==> src/rtl/count_output_latch.sv <==
// count_output_latch
// ------------------
// Read side of one 8254 counter. Holds the output latch (OL), which follows
// the counting element until a counter-latch command freezes it. Also holds
// the read-back status latch and the LSB/MSB byte pointer. On each CPU read
// it returns the selected byte on databus.
//
// Ports
//   clk            system clock
//   reset_n        synchronous active-low reset
//   current_count  live counting-element value
//   status_in      live status byte {OUT, NULL_COUNT, RW[1:0], M[2:0], BCD}
//   rw_mode        access mode: 01 LSB, 10 MSB, 11 LSB then MSB, 00 as 01
//   mode_write     control word written to this counter (strobe)
//   latch_count    counter-latch / read-back count-latch command (strobe)
//   latch_status   read-back status-latch command (strobe)
//   read           CPU read of this counter (strobe)
//   databus        byte returned by the most recent read
//   count_latched  OL frozen, awaiting read-out
//   status_latched status byte latched, awaiting read-out
module count_output_latch #(
    parameter int COUNT_WIDTH = 16,
    parameter int DATA_WIDTH  = 8
) (
    input  logic                   clk,
    input  logic                   reset_n,
    input  logic [COUNT_WIDTH-1:0] current_count,
    input  logic [DATA_WIDTH-1:0]  status_in,
    input  logic [1:0]             rw_mode,
    input  logic                   mode_write,
    input  logic                   latch_count,
    input  logic                   latch_status,
    input  logic                   read,
    output logic [DATA_WIDTH-1:0]  databus,
    output logic                   count_latched,
    output logic                   status_latched
);

    logic [COUNT_WIDTH-1:0] ol;
    logic [DATA_WIDTH-1:0]  status_reg;
    logic                   ptr_msb;

    logic word_mode;
    logic sel_msb;
    logic count_read;
    logic status_read;
    logic count_release;
    logic count_free;
    logic status_free;

    function automatic logic [DATA_WIDTH-1:0] pick_byte(
        input logic [COUNT_WIDTH-1:0] value,
        input logic                   hi
    );
        return hi ? value[2*DATA_WIDTH-1:DATA_WIDTH] : value[DATA_WIDTH-1:0];
    endfunction

    always_comb begin
        word_mode     = (rw_mode == 2'b11);
        sel_msb       = (rw_mode == 2'b10) || (word_mode && ptr_msb);
        // A pending status byte always takes the read ahead of the count.
        status_read   = read && status_latched;
        count_read    = read && !status_latched;
        // The read that completes the byte sequence releases the count latch.
        count_release = count_read && (!word_mode || ptr_msb);
        // A new latch may be taken when none is held or when this edge's
        // read releases the one that is held. A set beats a release.
        count_free    = !count_latched || count_release;
        status_free   = !status_latched || status_read;
    end

    always_ff @(posedge clk) begin
        if (!reset_n) begin
            ol             <= '0;
            status_reg     <= '0;
            ptr_msb        <= 1'b0;
            databus        <= '0;
            count_latched  <= 1'b0;
            status_latched <= 1'b0;
        end else if (mode_write) begin
            // Reprogramming drops any pending latch and restarts at LSB.
            // databus keeps the last byte read.
            ol             <= current_count;
            ptr_msb        <= 1'b0;
            count_latched  <= 1'b0;
            status_latched <= 1'b0;
        end else begin
            if (status_read) begin
                databus <= status_reg;
            end else if (count_read) begin
                databus <= pick_byte(ol, sel_msb);
                if (word_mode) begin
                    ptr_msb <= !ptr_msb;
                end
            end

            // OL tracks while unlatched. It takes a fresh snapshot on a
            // latch command that is accepted. On a plain release it holds
            // for this edge and resumes tracking on the following one.
            if (!count_latched || (latch_count && count_free)) begin
                ol <= current_count;
            end
            count_latched <= (count_latched && !count_release) || latch_count;

            if (latch_status && status_free) begin
                status_reg <= status_in;
            end
            status_latched <= (status_latched && !status_read) || latch_status;
        end
    end

endmodule

==> config.mk <==
export PLATFORM = ihp-sg13g2
export DESIGN_NAME = count_output_latch
export DESIGN_NICKNAME = d
export VERILOG_FILES = /design/src/rtl/count_output_latch.sv
export SDC_FILE = /design/constraint.sdc
export NUM_CORES = 1
export LEC_CHECK = 0
export ABC_AREA = 1
export BUFFER_PORTS_ARGS = -buffer_cell sg13g2_buf_2
export CORE_MARGIN = 20
export CORE_UTILIZATION = 59
export DETAILED_ROUTE_END_ITERATION = 8
export PLACE_DENSITY_LB_ADDON = 0.25
export SLEW_MARGIN = 20
export SYNTH_ARGS = -nofsm -noshare
export SYNTH_HDL_FRONTEND = slang
export SYNTH_SLANG_ARGS = --single-unit
==> constraint.sdc <==
create_clock -name clk -period 1.8 [get_ports clk]
set_input_delay 0.18 -clock clk [delete_from_list [all_inputs] [get_ports clk]]
set_output_delay 0.18 -clock clk [all_outputs]
set_load 0.005 [all_outputs]
==> ihp-sg13g2_excerpts/config.mk <==
# Excerpt of ihp-sg13g2/config.mk
# A value set with ?= is a default, which the design's own settings replace.
export DONT_USE_CELLS += \
sg13g2_lgcp_1 \
sg13g2_sighold \
sg13g2_slgcp_1 \
sg13g2_dfrbp_2
export IO_PLACER_V ?= Metal2
export IO_PLACER_H ?= Metal3
export MIN_ROUTING_LAYER    ?= Metal2
export MAX_ROUTING_LAYER    ?= Metal5
==> ihp-sg13g2_excerpts/tech.lef <==
# Excerpt of ihp-sg13g2/lef/sg13g2_tech.lef
LAYER Metal1
  TYPE ROUTING ;
  DIRECTION HORIZONTAL ;
  PITCH 0.42 ;
  WIDTH 0.16 ;
END Metal1
LAYER Metal2
  TYPE ROUTING ;
  DIRECTION VERTICAL ;
  PITCH 0.48 ;
  WIDTH 0.20 ;
END Metal2
LAYER Metal3
  TYPE ROUTING ;
  DIRECTION HORIZONTAL ;
  PITCH 0.42 ;
  WIDTH 0.20 ;
END Metal3
LAYER Metal4
  TYPE ROUTING ;
  DIRECTION VERTICAL ;
  PITCH 0.48 ;
  WIDTH 0.20 ;
END Metal4
LAYER Metal5
  TYPE ROUTING ;
  DIRECTION HORIZONTAL ;
  PITCH 0.42 ;
  WIDTH 0.20 ;
END Metal5
# Excerpt of ihp-sg13g2/lef/sg13g2_stdcell.lef
SITE CoreSite
  CLASS CORE ;
  SIZE 0.48 BY 3.78 ;
END CoreSite
==> ihp-sg13g2_excerpts/setRC.tcl <==
# Excerpt of ihp-sg13g2/setRC.tcl
# kohm/um and pF/um, for estimates until the routed wires are extracted.
set_layer_rc -layer Metal2 -resistance 2.53519E-03 -capacitance 1.69121E-04
set_layer_rc -layer Metal3 -resistance 1.54329E-03 -capacitance 1.82832E-04
set_layer_rc -layer Metal4 -resistance 6.31424E-04 -capacitance 1.66454E-04
set_layer_rc -layer Metal5 -resistance 6.84051E-04 -capacitance 8.57431E-05
set_wire_rc -signal -resistance 2.07259E-03 -capacitance 1.73072E-04
set_wire_rc -clock -resistance 2.48603E-03 -capacitance 1.44812E-04
==> ihp-sg13g2_excerpts/cells.lib <==
/* An excerpt, not the whole library; the values are those that the flow read. It holds, for a
   selection of cell families, the type with the most instances after synthesis of run 1. It also
   covers part of the worst setup path after synthesis of run 1. Delay tables are given for some
   arcs of that path. Everything else is left out. */
/* ihp-sg13g2/lib/sg13g2_stdcell_typ_1p20V_25C.lib */
library (sg13g2_stdcell_typ_1p20V_25C) {
  delay_model : table_lookup;
  capacitive_load_unit (1,pf);
  leakage_power_unit : "1pW";
  time_unit : "1ns";
  voltage_unit : "1V";
  nom_temperature : 25;
  nom_voltage : 1.2;
  operating_conditions (sg13g2_stdcell_typ_1p20V_25C) {
    process : 1;
    temperature : 25;
    voltage : 1.2;
  }
  lu_table_template (TIMING_DELAY_7x7ds1) {
    variable_1 : input_net_transition;
    variable_2 : total_output_net_capacitance;
  }
  cell (sg13g2_a21oi_1) {
    area : 9.072;
    cell_leakage_power : 114.477;
    pin (Y) {
      direction : "output";
      function : "!((A1*A2)+B1)";
    }
    pin (A1) {
      direction : "input";
      capacitance : 0.00301392;
    }
    pin (A2) {
      direction : "input";
      capacitance : 0.00304949;
    }
    pin (B1) {
      direction : "input";
      capacitance : 0.00287829;
    }
  }
  cell (sg13g2_and2_1) {
    area : 9.072;
    pin (X) {
      direction : "output";
      function : "(A*B)";
      timing () {
        related_pin : "A";
        timing_sense : positive_unate;
        timing_type : combinational;
        cell_rise (TIMING_DELAY_7x7ds1) {
          index_1 ("0.0186, 0.0966, 0.174, 0.3294, 0.6408, 1.263, 2.5074");
          index_2 ("0.001, 0.0234, 0.039, 0.0648, 0.108, 0.18, 0.3");
          values ( \
            "0.0662975, 0.135082, 0.178785, 0.250414, 0.370133, 0.569514, 0.901405", \
            "0.0984872, 0.168245, 0.211872, 0.283658, 0.403311, 0.603293, 0.934841", \
            "0.119611, 0.190195, 0.234048, 0.305842, 0.425474, 0.624939, 0.957404", \
            "0.149466, 0.222967, 0.266575, 0.337999, 0.457728, 0.657588, 0.989787", \
            "0.189275, 0.270038, 0.31354, 0.384691, 0.503639, 0.703789, 1.03538", \
            "0.24278, 0.336912, 0.380839, 0.4522, 0.570777, 0.769751, 1.10164", \
            "0.314294, 0.430414, 0.478318, 0.550556, 0.670703, 0.870141, 1.2022" \
          );
        }
      }
    }
    pin (A) {
      direction : "input";
      capacitance : 0.00254256;
    }
    pin (B) {
      direction : "input";
      capacitance : 0.00253612;
    }
  }
  cell (sg13g2_dfrbpq_1) {
    area : 48.9888;
    cell_leakage_power : 510.516;
    pin (Q) {
      direction : "output";
      function : "IQ";
      timing () {
        related_pin : "CLK";
        timing_sense : non_unate;
        timing_type : rising_edge;
        cell_fall (TIMING_DELAY_7x7ds1) {
          index_1 ("0.0186, 0.0966, 0.174, 0.3294, 0.6408, 1.263, 2.5074");
          index_2 ("0.001, 0.0234, 0.039, 0.0648, 0.108, 0.18, 0.3");
          values ( \
            "0.154285, 0.209118, 0.243731, 0.300859, 0.396453, 0.555453, 0.820278", \
            "0.191894, 0.246853, 0.281603, 0.338701, 0.434144, 0.593605, 0.857955", \
            "0.217177, 0.272107, 0.306819, 0.363899, 0.459339, 0.618299, 0.883161", \
            "0.253708, 0.308658, 0.343414, 0.400468, 0.495945, 0.654813, 0.919667", \
            "0.304544, 0.359502, 0.394272, 0.451322, 0.546755, 0.705678, 0.97054", \
            "0.373717, 0.428682, 0.463415, 0.520528, 0.615938, 0.774976, 1.03977", \
            "0.460282, 0.51517, 0.549932, 0.607023, 0.702482, 0.861511, 1.12629" \
          );
        }
      }
    }
    pin (CLK) {
      direction : "input";
      capacitance : 0.00276968;
    }
    pin (D) {
      direction : "input";
      capacitance : 0.00141962;
    }
    pin (RESET_B) {
      direction : "input";
      capacitance : 0.00508666;
    }
    ff (IQ,IQN) {
      clear : "RESET_B'";
      clocked_on : "CLK";
      next_state : "D";
    }
  }
  cell (sg13g2_inv_4) {
    area : 10.8864;
    pin (Y) {
      direction : "output";
      function : "!(A)";
      timing () {
        related_pin : "A";
        timing_sense : negative_unate;
        timing_type : combinational;
        cell_rise (TIMING_DELAY_7x7ds1) {
          index_1 ("0.0186, 0.0966, 0.174, 0.3294, 0.6408, 1.263, 2.5074");
          index_2 ("0.001, 0.0936, 0.156, 0.2592, 0.432, 0.72, 1.2");
          values ( \
            "0.01671, 0.0844096, 0.127816, 0.19952, 0.319393, 0.519524, 0.852236", \
            "0.031066, 0.126824, 0.17191, 0.243966, 0.363921, 0.563875, 0.897199", \
            "0.0379709, 0.16034, 0.210845, 0.285806, 0.406411, 0.6062, 0.939507", \
            "0.0459545, 0.212193, 0.275806, 0.363018, 0.491678, 0.694287, 1.02737", \
            "0.0547583, 0.287164, 0.373185, 0.487323, 0.642389, 0.864387, 1.20605", \
            "0.0626853, 0.384039, 0.507319, 0.662527, 0.868879, 1.14411, 1.53181", \
            "0.0663318, 0.503964, 0.678712, 0.903827, 1.19042, 1.56368, 2.05668" \
          );
        }
      }
    }
    pin (A) {
      direction : "input";
      capacitance : 0.0112211;
    }
  }
  cell (sg13g2_nand2_1) {
    area : 7.2576;
    cell_leakage_power : 81.2456;
    pin (Y) {
      direction : "output";
      function : "!(A*B)";
    }
    pin (A) {
      direction : "input";
      capacitance : 0.00288593;
    }
    pin (B) {
      direction : "input";
      capacitance : 0.00297812;
    }
  }
  cell (sg13g2_nor2_2) {
    area : 10.8864;
    cell_leakage_power : 165.861;
    pin (Y) {
      direction : "output";
      function : "!(A+B)";
    }
    pin (A) {
      direction : "input";
      capacitance : 0.00580332;
    }
    pin (B) {
      direction : "input";
      capacitance : 0.00560432;
    }
  }
  cell (sg13g2_o21ai_1) {
    area : 9.072;
    cell_leakage_power : 126.64;
    pin (Y) {
      direction : "output";
      function : "!((A1+A2)*B1)";
    }
    pin (A1) {
      direction : "input";
      capacitance : 0.00337155;
    }
    pin (A2) {
      direction : "input";
      capacitance : 0.0033406;
    }
    pin (B1) {
      direction : "input";
      capacitance : 0.00320963;
    }
  }
}
=== After elaboration in Yosys (flattened, before gate mapping) ===
Cells that the tools add are included.

* Bits in registers: 35
* Output and inout port bits: 10
* Word-level logic and storage cells: 43

* Equal/unequal tests: 2
* Mux-type cells: 5
* Bitwise operators: 3
* Reduce and logical (&&, ||, !) cells: 27

{| class="wikitable"
|+ Operator list
! cell !! count
|-
| two-way mux 16 bit || 2
|-
| two-way mux 8 bit || 3
|-
| logical AND 1 bit || 8
|-
| logical OR 1 bit || 7
|-
| zero test 1 bit || 6
|-
| equality test 2 bit (second input constant) || 2
|-
| AND reduction 2 bit || 2
|-
| nonzero test 2 bit || 2
|-
| NOT 1 bit || 3
|-
| AND reduction 3 bit || 1
|-
| OR reduction 2 bit || 1
|}

=== Logic depth before layout (Yosys ltp) ===
Gate-level depths: netlist of run 1.

* Depth after elaboration: 9
* Mapped depth: 9
* Gate-level depth less buffers: 7

=== Worst setup path before layout of run 1 ===
OpenSTA, ideal clock, no wires.

* Path kind: flip-flop to flip-flop
* From: reg ptr_msb
* To: reg ol[10]
* Library setup time: 0.119 ns
* Arrival: 0.770 ns
* Data required time: 1.681 ns
* Path slack: 0.910 ns
* Stages on the path, launching flop included: 10
* Clock period less this slack: 0.890 ns
* Cell sequence: dfrbpq_1 inv_4 nand3_1 nand3_1 buf_4 and2_1 buf_8 buf_16 nor2_2 nor2_2

* Word-level cells in the longest chain between the ends: 6

{| class="wikitable"
|+ Ends and longest elaborated chain
! what !! line !! text
|-
| from (decl) || 41 || <nowiki>logic ptr_msb;</nowiki>
|-
| from (signal assigned) || 93 || <nowiki>ptr_msb <= !ptr_msb;</nowiki>
|-
| logical OR 1 bit || 65 || <nowiki>count_release = count_read && (!word_mode || ptr_msb);</nowiki>
|-
| logical AND 1 bit || 65 ||
|-
| logical OR 1 bit || 68 || <nowiki>count_free = !count_latched || count_release;</nowiki>
|-
| logical AND 1 bit || 100 || <nowiki>if (!count_latched || (latch_count && count_free)) begin</nowiki>
|-
| logical OR 1 bit || 100 ||
|-
| nonzero test 2 bit (no source line) || n/a ||
|-
| to (signal assigned) || 83 || <nowiki>ol <= current_count;</nowiki>
|-
| to (signal assigned) || 101 || <nowiki>ol <= current_count;</nowiki>
|-
| to (decl) || 39 || <nowiki>logic [COUNT_WIDTH-1:0] ol;</nowiki>
|}

Every way passes these cells.
A chain may end at the register's enable or synchronous reset.

=== Worst setup path in the final report of run 1 ===
* From: reg ptr_msb
* To: reg ol[0]

The elaborated chain is that of the path after synthesis.

=== The excerpt's cells in the synthesized netlist of run 1 ===
{| class="wikitable"
|+ Instances and area
! cell type !! count !! total area (µm²)
|-
| nand2_1 || 46 || 333.8
|-
| dfrbpq_1 || 35 || 1714.6
|-
| nor2_2 || 22 || 239.5
|-
| a21oi_1 || 19 || 172.4
|-
| o21ai_1 || 16 || 145.2
|-
| inv_4 || 2 || 21.8
|-
| and2_1 || 1 || 9.1
|-
| other types (13) || 77 || 754.8
|-
| total || 218 || 3391.1
|}

=== Slew, load and delay along the worst setup path after synthesis of run 1 ===
OpenSTA, ideal clock, no wires.

* Path kind: flip-flop to flip-flop
* Clock arrival at the launching flip-flop: 0.0000 ns

{| class="wikitable"
|+ Arc by arc
! cell type !! timing arc !! transitions !! slew at the input (ns) !! fanout !! load capacitance (pF) !! arc delay (ns) !! arrival at the output (ns)
|-
| dfrbpq_1 || CLK -> Q || rise -> fall || 0.0000 || 3 || 0.0171 || 0.1848 || 0.1848
|-
| inv_4 || A -> Y || fall -> rise || 0.0607 || 2 || 0.0086 || 0.0313 || 0.2160
|-
| nand3_1 || A -> Y || rise -> fall || 0.0241 || 2 || 0.0057 || 0.0744 || 0.2905
|-
| nand3_1 || A -> Y || fall -> rise || 0.0718 || 1 || 0.0039 || 0.0516 || 0.3421
|-
| buf_4 || A -> X || rise -> rise || 0.0401 || 8 || 0.0237 || 0.1010 || 0.4430
|-
| and2_1 || A -> X || rise -> rise || 0.0414 || 1 || 0.0087 || 0.0995 || 0.5425
|-
| buf_8 || A -> X || rise -> rise || 0.0502 || 7 || 0.0353 || 0.0847 || 0.6272
|-
| buf_16 || A -> X || rise -> rise || 0.0323 || 10 || 0.0575 || 0.0738 || 0.7010
|-
| nor2_2 || B -> Y || rise -> fall || 0.0288 || 1 || 0.0058 || 0.0288 || 0.7298
|-
| nor2_2 || A -> Y || fall -> rise || 0.0185 || 1 || 0.0014 || 0.0406 || 0.7704
|}

* Arrival: 0.7704 ns
* Data required time: 1.6805 ns
* Path slack: 0.9101 ns

==> results of run 1 <==
-- final cells by class --
cell class	instances	area (um^2)	area share, %
flip-flops and latches	35	1715	41.74
multi-input cells	156	1410	34.32
tie cells	35	254.0	6.184
clock buffers	9	130.6	3.180
repair buffers	58	495.3	12.06
clock inverters	5	27.22	0.6625
inverters	12	76.20	1.855
-- power breakdown --
group | internal, W | switching, W
Clock | 0.000191 | 0.000185
Sequential | 0.00110 | 0.0000150
Combinational | 0.0000689 | 0.0000881
Total | 0.00136 | 0.000288
-- synth_stat cells --
cell type / count / area share, %
nor2_1: 14 / 3.0
and2_1: 1 / 0.27
o21ai_1: 16 / 4.3
a21oi_1: 19 / 5.1
buf_16: 1 / 1.3
buf_8: 1 / 0.70
buf_4: 3 / 1.3
tiehi: 1 / 0.21
nor2b_2: 1 / 0.37
nand2_2: 1 / 0.32
nand3b_1: 16 / 6.0
nand3_1: 19 / 5.1
inv_4: 2 / 0.64
buf_1: 6 / 1.3
dfrbpq_1: 35 / 51
nor2_2: 22 / 7.1
nand2_1: 46 / 9.8
nor3_1: 1 / 0.27
inv_1: 10 / 1.6
buf_2: 3 / 0.80
-- worst max path at each step --
stage / from / to / slack, ns / cells after the start
floorplan: ptr_msb$_SDFFE_PP0P_ / ol[10]$_SDFFE_PN0P_ / 0.91 / 9
global placement: read / ol[0]$_SDFFE_PN0P_ / 0.70 / 9
detailed placement: read / ol[0]$_SDFFE_PN0P_ / 0.65 / 9
CTS: status_latched$_SDFF_PP0_ / ol[0]$_SDFFE_PN0P_ / 0.69 / 7
global route: ptr_msb$_SDFFE_PP0P_ / ol[0]$_SDFFE_PN0P_ / 0.53 / 8
finish: ptr_msb$_SDFFE_PP0P_ / ol[0]$_SDFFE_PN0P_ / 0.68 / 8
-- worst max-delay path, delay by kind of cell, from the launching register on --
family / cells / cell delay [ns]
simple gates: 5 / 0.40
flops: 1 / 0.21
buf+inv: 3 / 0.39
-- routing by layer --
metal | routed length, um | track usage [%] | up-vias
Metal1 | - | - | 882
Metal2 | 3531 | 18.14 | 697
Metal4 | 85 | 0 | 0
Metal5 | 0 | 0 | -
Metal3 | 2551 | 10.09 | 17
-- stage by stage --
step                      hold slack [ns]  total power (W)
after floorplan                    0.2689         0.001229
after global placement             0.2805         0.001279
after detailed placement           0.2877         0.001285
after CTS                          0.1242         0.001659
after global routing               0.1137         0.001715
final                              0.1314         0.001651
-- cells by family after synthesis --
logic type,after synthesis,share of synthesized area (%)
simple gates,121,32.21
compound gates,35,9.363
flops,35,50.56
buf+inv,26,7.651
other cells,1,0.2140
==> out/metrics.cfg, run 1 <==
[run_status]
status=completed

[floorplan]
row_count=19
dieArea_mm2=0.01341
tap_cells=0
io_pins=42
core_area_mm2=0.005412
die_h_um=115.8
initial_core_util_pct=62.66
dieWidth_um=115.8

[timing]
setup_viol=0
hold_viol_final=0
fin_crit_sh_pct=62.01
min_period_ns=1.116
fin_ws_ns=0.6838
drv_fanout=0
finalSetupTns_ns=0
max_clock_freq_mhz=895.9
rsz0062_at_grt=false
maxSlewViolCount=0
tightest_slew_ns=0.2423
max_slew_margin_pct=90.34
fin_skew_ns=0.003742

[hold_path]
hp-class=input pin to flop
hold-path-endpoint=count_latched$_SDFF_PP0_
min-delay-start=latch_count
holdPathStages=3

[logic_synthesis]
synth.avg_cell_area_um2=15.56
ys_ff_latch=35
yosys.cell_types.count=20
yosysWarnings=1
synth.cell_area_mm2=0.003391
syn_inst=218
ys_seq_area_share_pct=50.56

[critical_path]
cp.arrival_ns=1.22
path_cells=inv_4 -> nand3_1 -> nand3_1 -> buf_1 -> buf_1 -> nand3b_1 -> nand2_1 -> nor2_1
endpoint_kind=flop
cp_max_fo=8
cpPeakStageDelay_ns=0.21
critPathLaunchType=flop
setup.worst_path.class=flop to flop
reg2reg_depth=8
regToRegEndpoint=ol[0]$_SDFFE_PN0P_
critPathSlowestCell=dfrbpq_1
r2r-start=ptr_msb$_SDFFE_PP0P_
required_ns=1.91
r2r_setup_slack_ns=0.68

[grt]
antenna_found_initial=0
grt_overflow=0
grt_pass1_wl_um=10340
gr-usage-all-layers_pct=6.799
grt_max_degree=9
grt_pass1_vias=1706

[clocking]
clock_sinks=35
cts-buffers-inserted=9
post-cts-setup-buffer-count=0
post_cts_resized=0
clk_pin_slew_ns=0.04
clk_latency_ns=0.22
holdBufCountCts=0
cts_tree=built
htreeDepth=3
cts_root_buf=buf_4
cts.path.max_buffers=2

[cells_and_area]
postLayoutCoreUtil_pct=75.90
largest_reg_flops=16
drive_above_1_share_pct=24.52
final_common_cell=nand2_1
post-route-cell-area_mm2=0.004108
fin_nets=339
stdcell_count=310
layout_common_cells=nand2_1, buf_2, dfrbpq_1, tiehi, nor2_2
n_antenna_cell=0
fillers=267
syn_to_final_growth_pct=21.13

[route]
wirelength_um=6168
avgViaCountPerCell=5.148
drt_iter0_drc=75
vias=1596
antenna_left=0
wire_per_inst_um=19.90
dr.pass1.iters=3
remaining_drc_errors=0

[placed_design]
gp_congestion=0.4964
placed_area_mm2=0.003950
dp_cells=296
port_buffers=41
post-place-ws_ns=0.6456
dp_hpwl_um=4929

[pwr]
pwr_density_cell_mw_per_mm2=402.0
peakVddDrop_v=0.004958
leakagePower_nw=99.60

[run]
maxCapViolations=0

No activity file was read; power rests on OpenSTA's default activity.
==> run 2: changes to the inputs <==
--- a/config.mk
+++ b/config.mk
@@ -8,7 +8,7 @@
 export ABC_AREA = 1
 export BUFFER_PORTS_ARGS = -buffer_cell sg13g2_buf_2
 export CORE_MARGIN = 20
-export CORE_UTILIZATION = 59
+export CORE_UTILIZATION = 50
 export DETAILED_ROUTE_END_ITERATION = 8
 export PLACE_DENSITY_LB_ADDON = 0.25
 export SLEW_MARGIN = 20
==> constraint.sdc (replaced) <==
create_clock -name clk -period 0.98 [get_ports clk]
set_input_delay 0.098 -clock clk [delete_from_list [all_inputs] [get_ports clk]]
set_output_delay 0.098 -clock clk [all_outputs]
set_load 0.005 [all_outputs]
==> out/metrics.cfg, run 2 (same netlist as run 1, synthesis figures left out) <==
[run_status]
status=completed

[pwr]
peakVddDrop_v=0.009633
pwr_density_cell_mw_per_mm2=720.3
leakagePower_nw=163.4

[critical_path]
critPathSlowestCell=dfrbpq_2
regToRegEndpoint=ol[8]$_SDFFE_PN0P_
endpoint_kind=flop
r2r_setup_slack_ns=0.06
cpPeakStageDelay_ns=0.20
crit_top_cell=nand3_1
cp_max_fo=8
reg2reg_depth=8
path_cells=inv_4 -> nand3_1 -> nand3_1 -> buf_2 -> buf_4 -> nand3b_1 -> nand2_1 -> nor2_2
critPathLaunchType=flop
required_ns=1.09
r2r-start=ptr_msb$_SDFFE_PP0P_
cp.arrival_ns=1.03
setup.worst_path.class=flop to flop

[clocking]
cts_tree=built
cts-buffers-inserted=9
htreeDepth=3
clk_latency_ns=0.22
clk_pin_slew_ns=0.04
clock_sinks=35
cts_root_buf=buf_4
cts.path.max_buffers=2

[timing]
fin_crit_sh_pct=93.71
max_clock_freq_mhz=1089
drv_fanout=0
min_period_ns=0.9184
timing.hold.ws_ns=0.04835
setup_viol=0
tightest_slew_ns=0.2020
finalSetupTns_ns=0
rsz0062_at_grt=true
fin_skew_ns=0.005573
hold_viol_final=0
max_slew_margin_pct=91.94
maxSlewViolCount=0

[hold_path]
hp-class=input pin to flop
min-delay-start=latch_count
holdPathStages=3
hold-path-endpoint=count_latched$_SDFF_PP0_

[route]
wire_per_inst_um=18.68
route.metal4.wl_um=110
drt_iter0_drc=66
avgViaCountPerCell=5.009
dr.pass1.iters=4
vias=1593
antenna_left=0
wirelength_um=5939
metal3WireLength_um=2686
wl_metal2_um=3143
top_layer=Metal4
remaining_drc_errors=0

[cells_and_area]
stdcell_count=318
n_antenna_cell=0
fin_nets=347
largest_reg_flops=16
post-route-cell-area_mm2=0.004213
layout_common_cells=nand2_1, buf_2, tiehi
postLayoutCoreUtil_pct=64.66
syn_to_final_growth_pct=24.24
final_common_cell=nand2_1
drive_above_1_share_pct=27.36

[floorplan]
core_area_mm2=0.006516
tap_cells=0
die_h_um=122.4
initial_core_util_pct=52.05
dieWidth_um=122.4
io_pins=42
dieArea_mm2=0.01497
row_count=21

[grt]
gr-usage-all-layers_pct=5.881
grt_overflow=0
antenna_found_initial=0
grt_max_degree=9
grt_pass1_vias=1610
grt_pass1_wl_um=9489

[placed_design]
dp_cells=299
gp_congestion=0.4923
dp_hpwl_um=4821
port_buffers=41
placed_area_mm2=0.003984

[run]
maxCapViolations=0

run 2: changes by cell type in the layout (fill, tap and decap cells not counted), moves of 2 or more:
| cell | previous run | this run |
|---|---|---|
| dfrbpq_2 | 0 | 2 |
| dfrbpq_1 | 35 | 33 |
| buf_4 | 9 | 11 |
| buf_2 | 41 | 45 |
run 2: critical path, delay by kind of cell, from the launching register on:
| kind | cells | cell delay [ns] |
|---|---|---|
| AND/OR/NAND/NOR | 5 | 0.33 |
| buffers and inverters | 3 | 0.26 |
| flip-flops | 1 | 0.20 |
run 2: through the flow:
step	total power (W)	setup WS, ns
2_1_floorplan	0.002257	0.09012
3_3_place_gp	0.002356	0.03862
3_5_place_dp	0.002363	0.01260
4_1_cts	0.003047	0.005240
5_1_grt	0.003159	-0.01906
6_report	0.003035	0.06161
run 2: final cells by class:
class | instances | area [um^2]
fillers | 346 | 2302
flip-flops and latches | 35 | 1718
multi-input cells | 156 | 1415
repair buffers | 66 | 591.5
tie cells | 35 | 254.0
clock buffers | 9 | 130.6
inverters | 12 | 76.20
clock inverters | 5 | 27.22
run 2: worst max path at each step:
stage | start | end | slack [ns] | depth (start not counted)
2_1_floorplan | ptr_msb$_SDFFE_PP0P_ | ol[10]$_SDFFE_PN0P_ | 0.09 | 9
3_3_place_gp | ptr_msb$_SDFFE_PP0P_ | ol[3]$_SDFFE_PN0P_ | 0.04 | 8
3_5_place_dp | status_latched$_SDFF_PP0_ | ol[11]$_SDFFE_PN0P_ | 0.01 | 7
4_1_cts | status_latched$_SDFF_PP0_ | ol[11]$_SDFFE_PN0P_ | 0.005 | 7
5_1_grt | ptr_msb$_SDFFE_PP0P_ | ol[8]$_SDFFE_PN0P_ | -0.02 | 8
6_report | ptr_msb$_SDFFE_PP0P_ | ol[8]$_SDFFE_PN0P_ | 0.06 | 8
run 2: power by group:
part	switching, W	internal [W]	total (W)
combinational	0.000161	0.000138	0.000299
clock	0.000329	0.000351	0.000680
sequential	0.0000267	0.00203	0.00205
total	0.000517	0.00252	0.00303
run 2: per-layer routing:
metal / GRT usage (%) / vias up
Metal1: - / 896
Metal2: 14.96 / 675
Metal3: 9.248 / 22
Metal4: 0 / 0
Metal5: 0 / -
run 2: repair_timing:
item                                    CTS  global route
setup buffers                             0             5
pin swaps                                 0             2
hold buffers                              0             0
resized for setup                         1             8
endpoints found under the setup margin    1            15
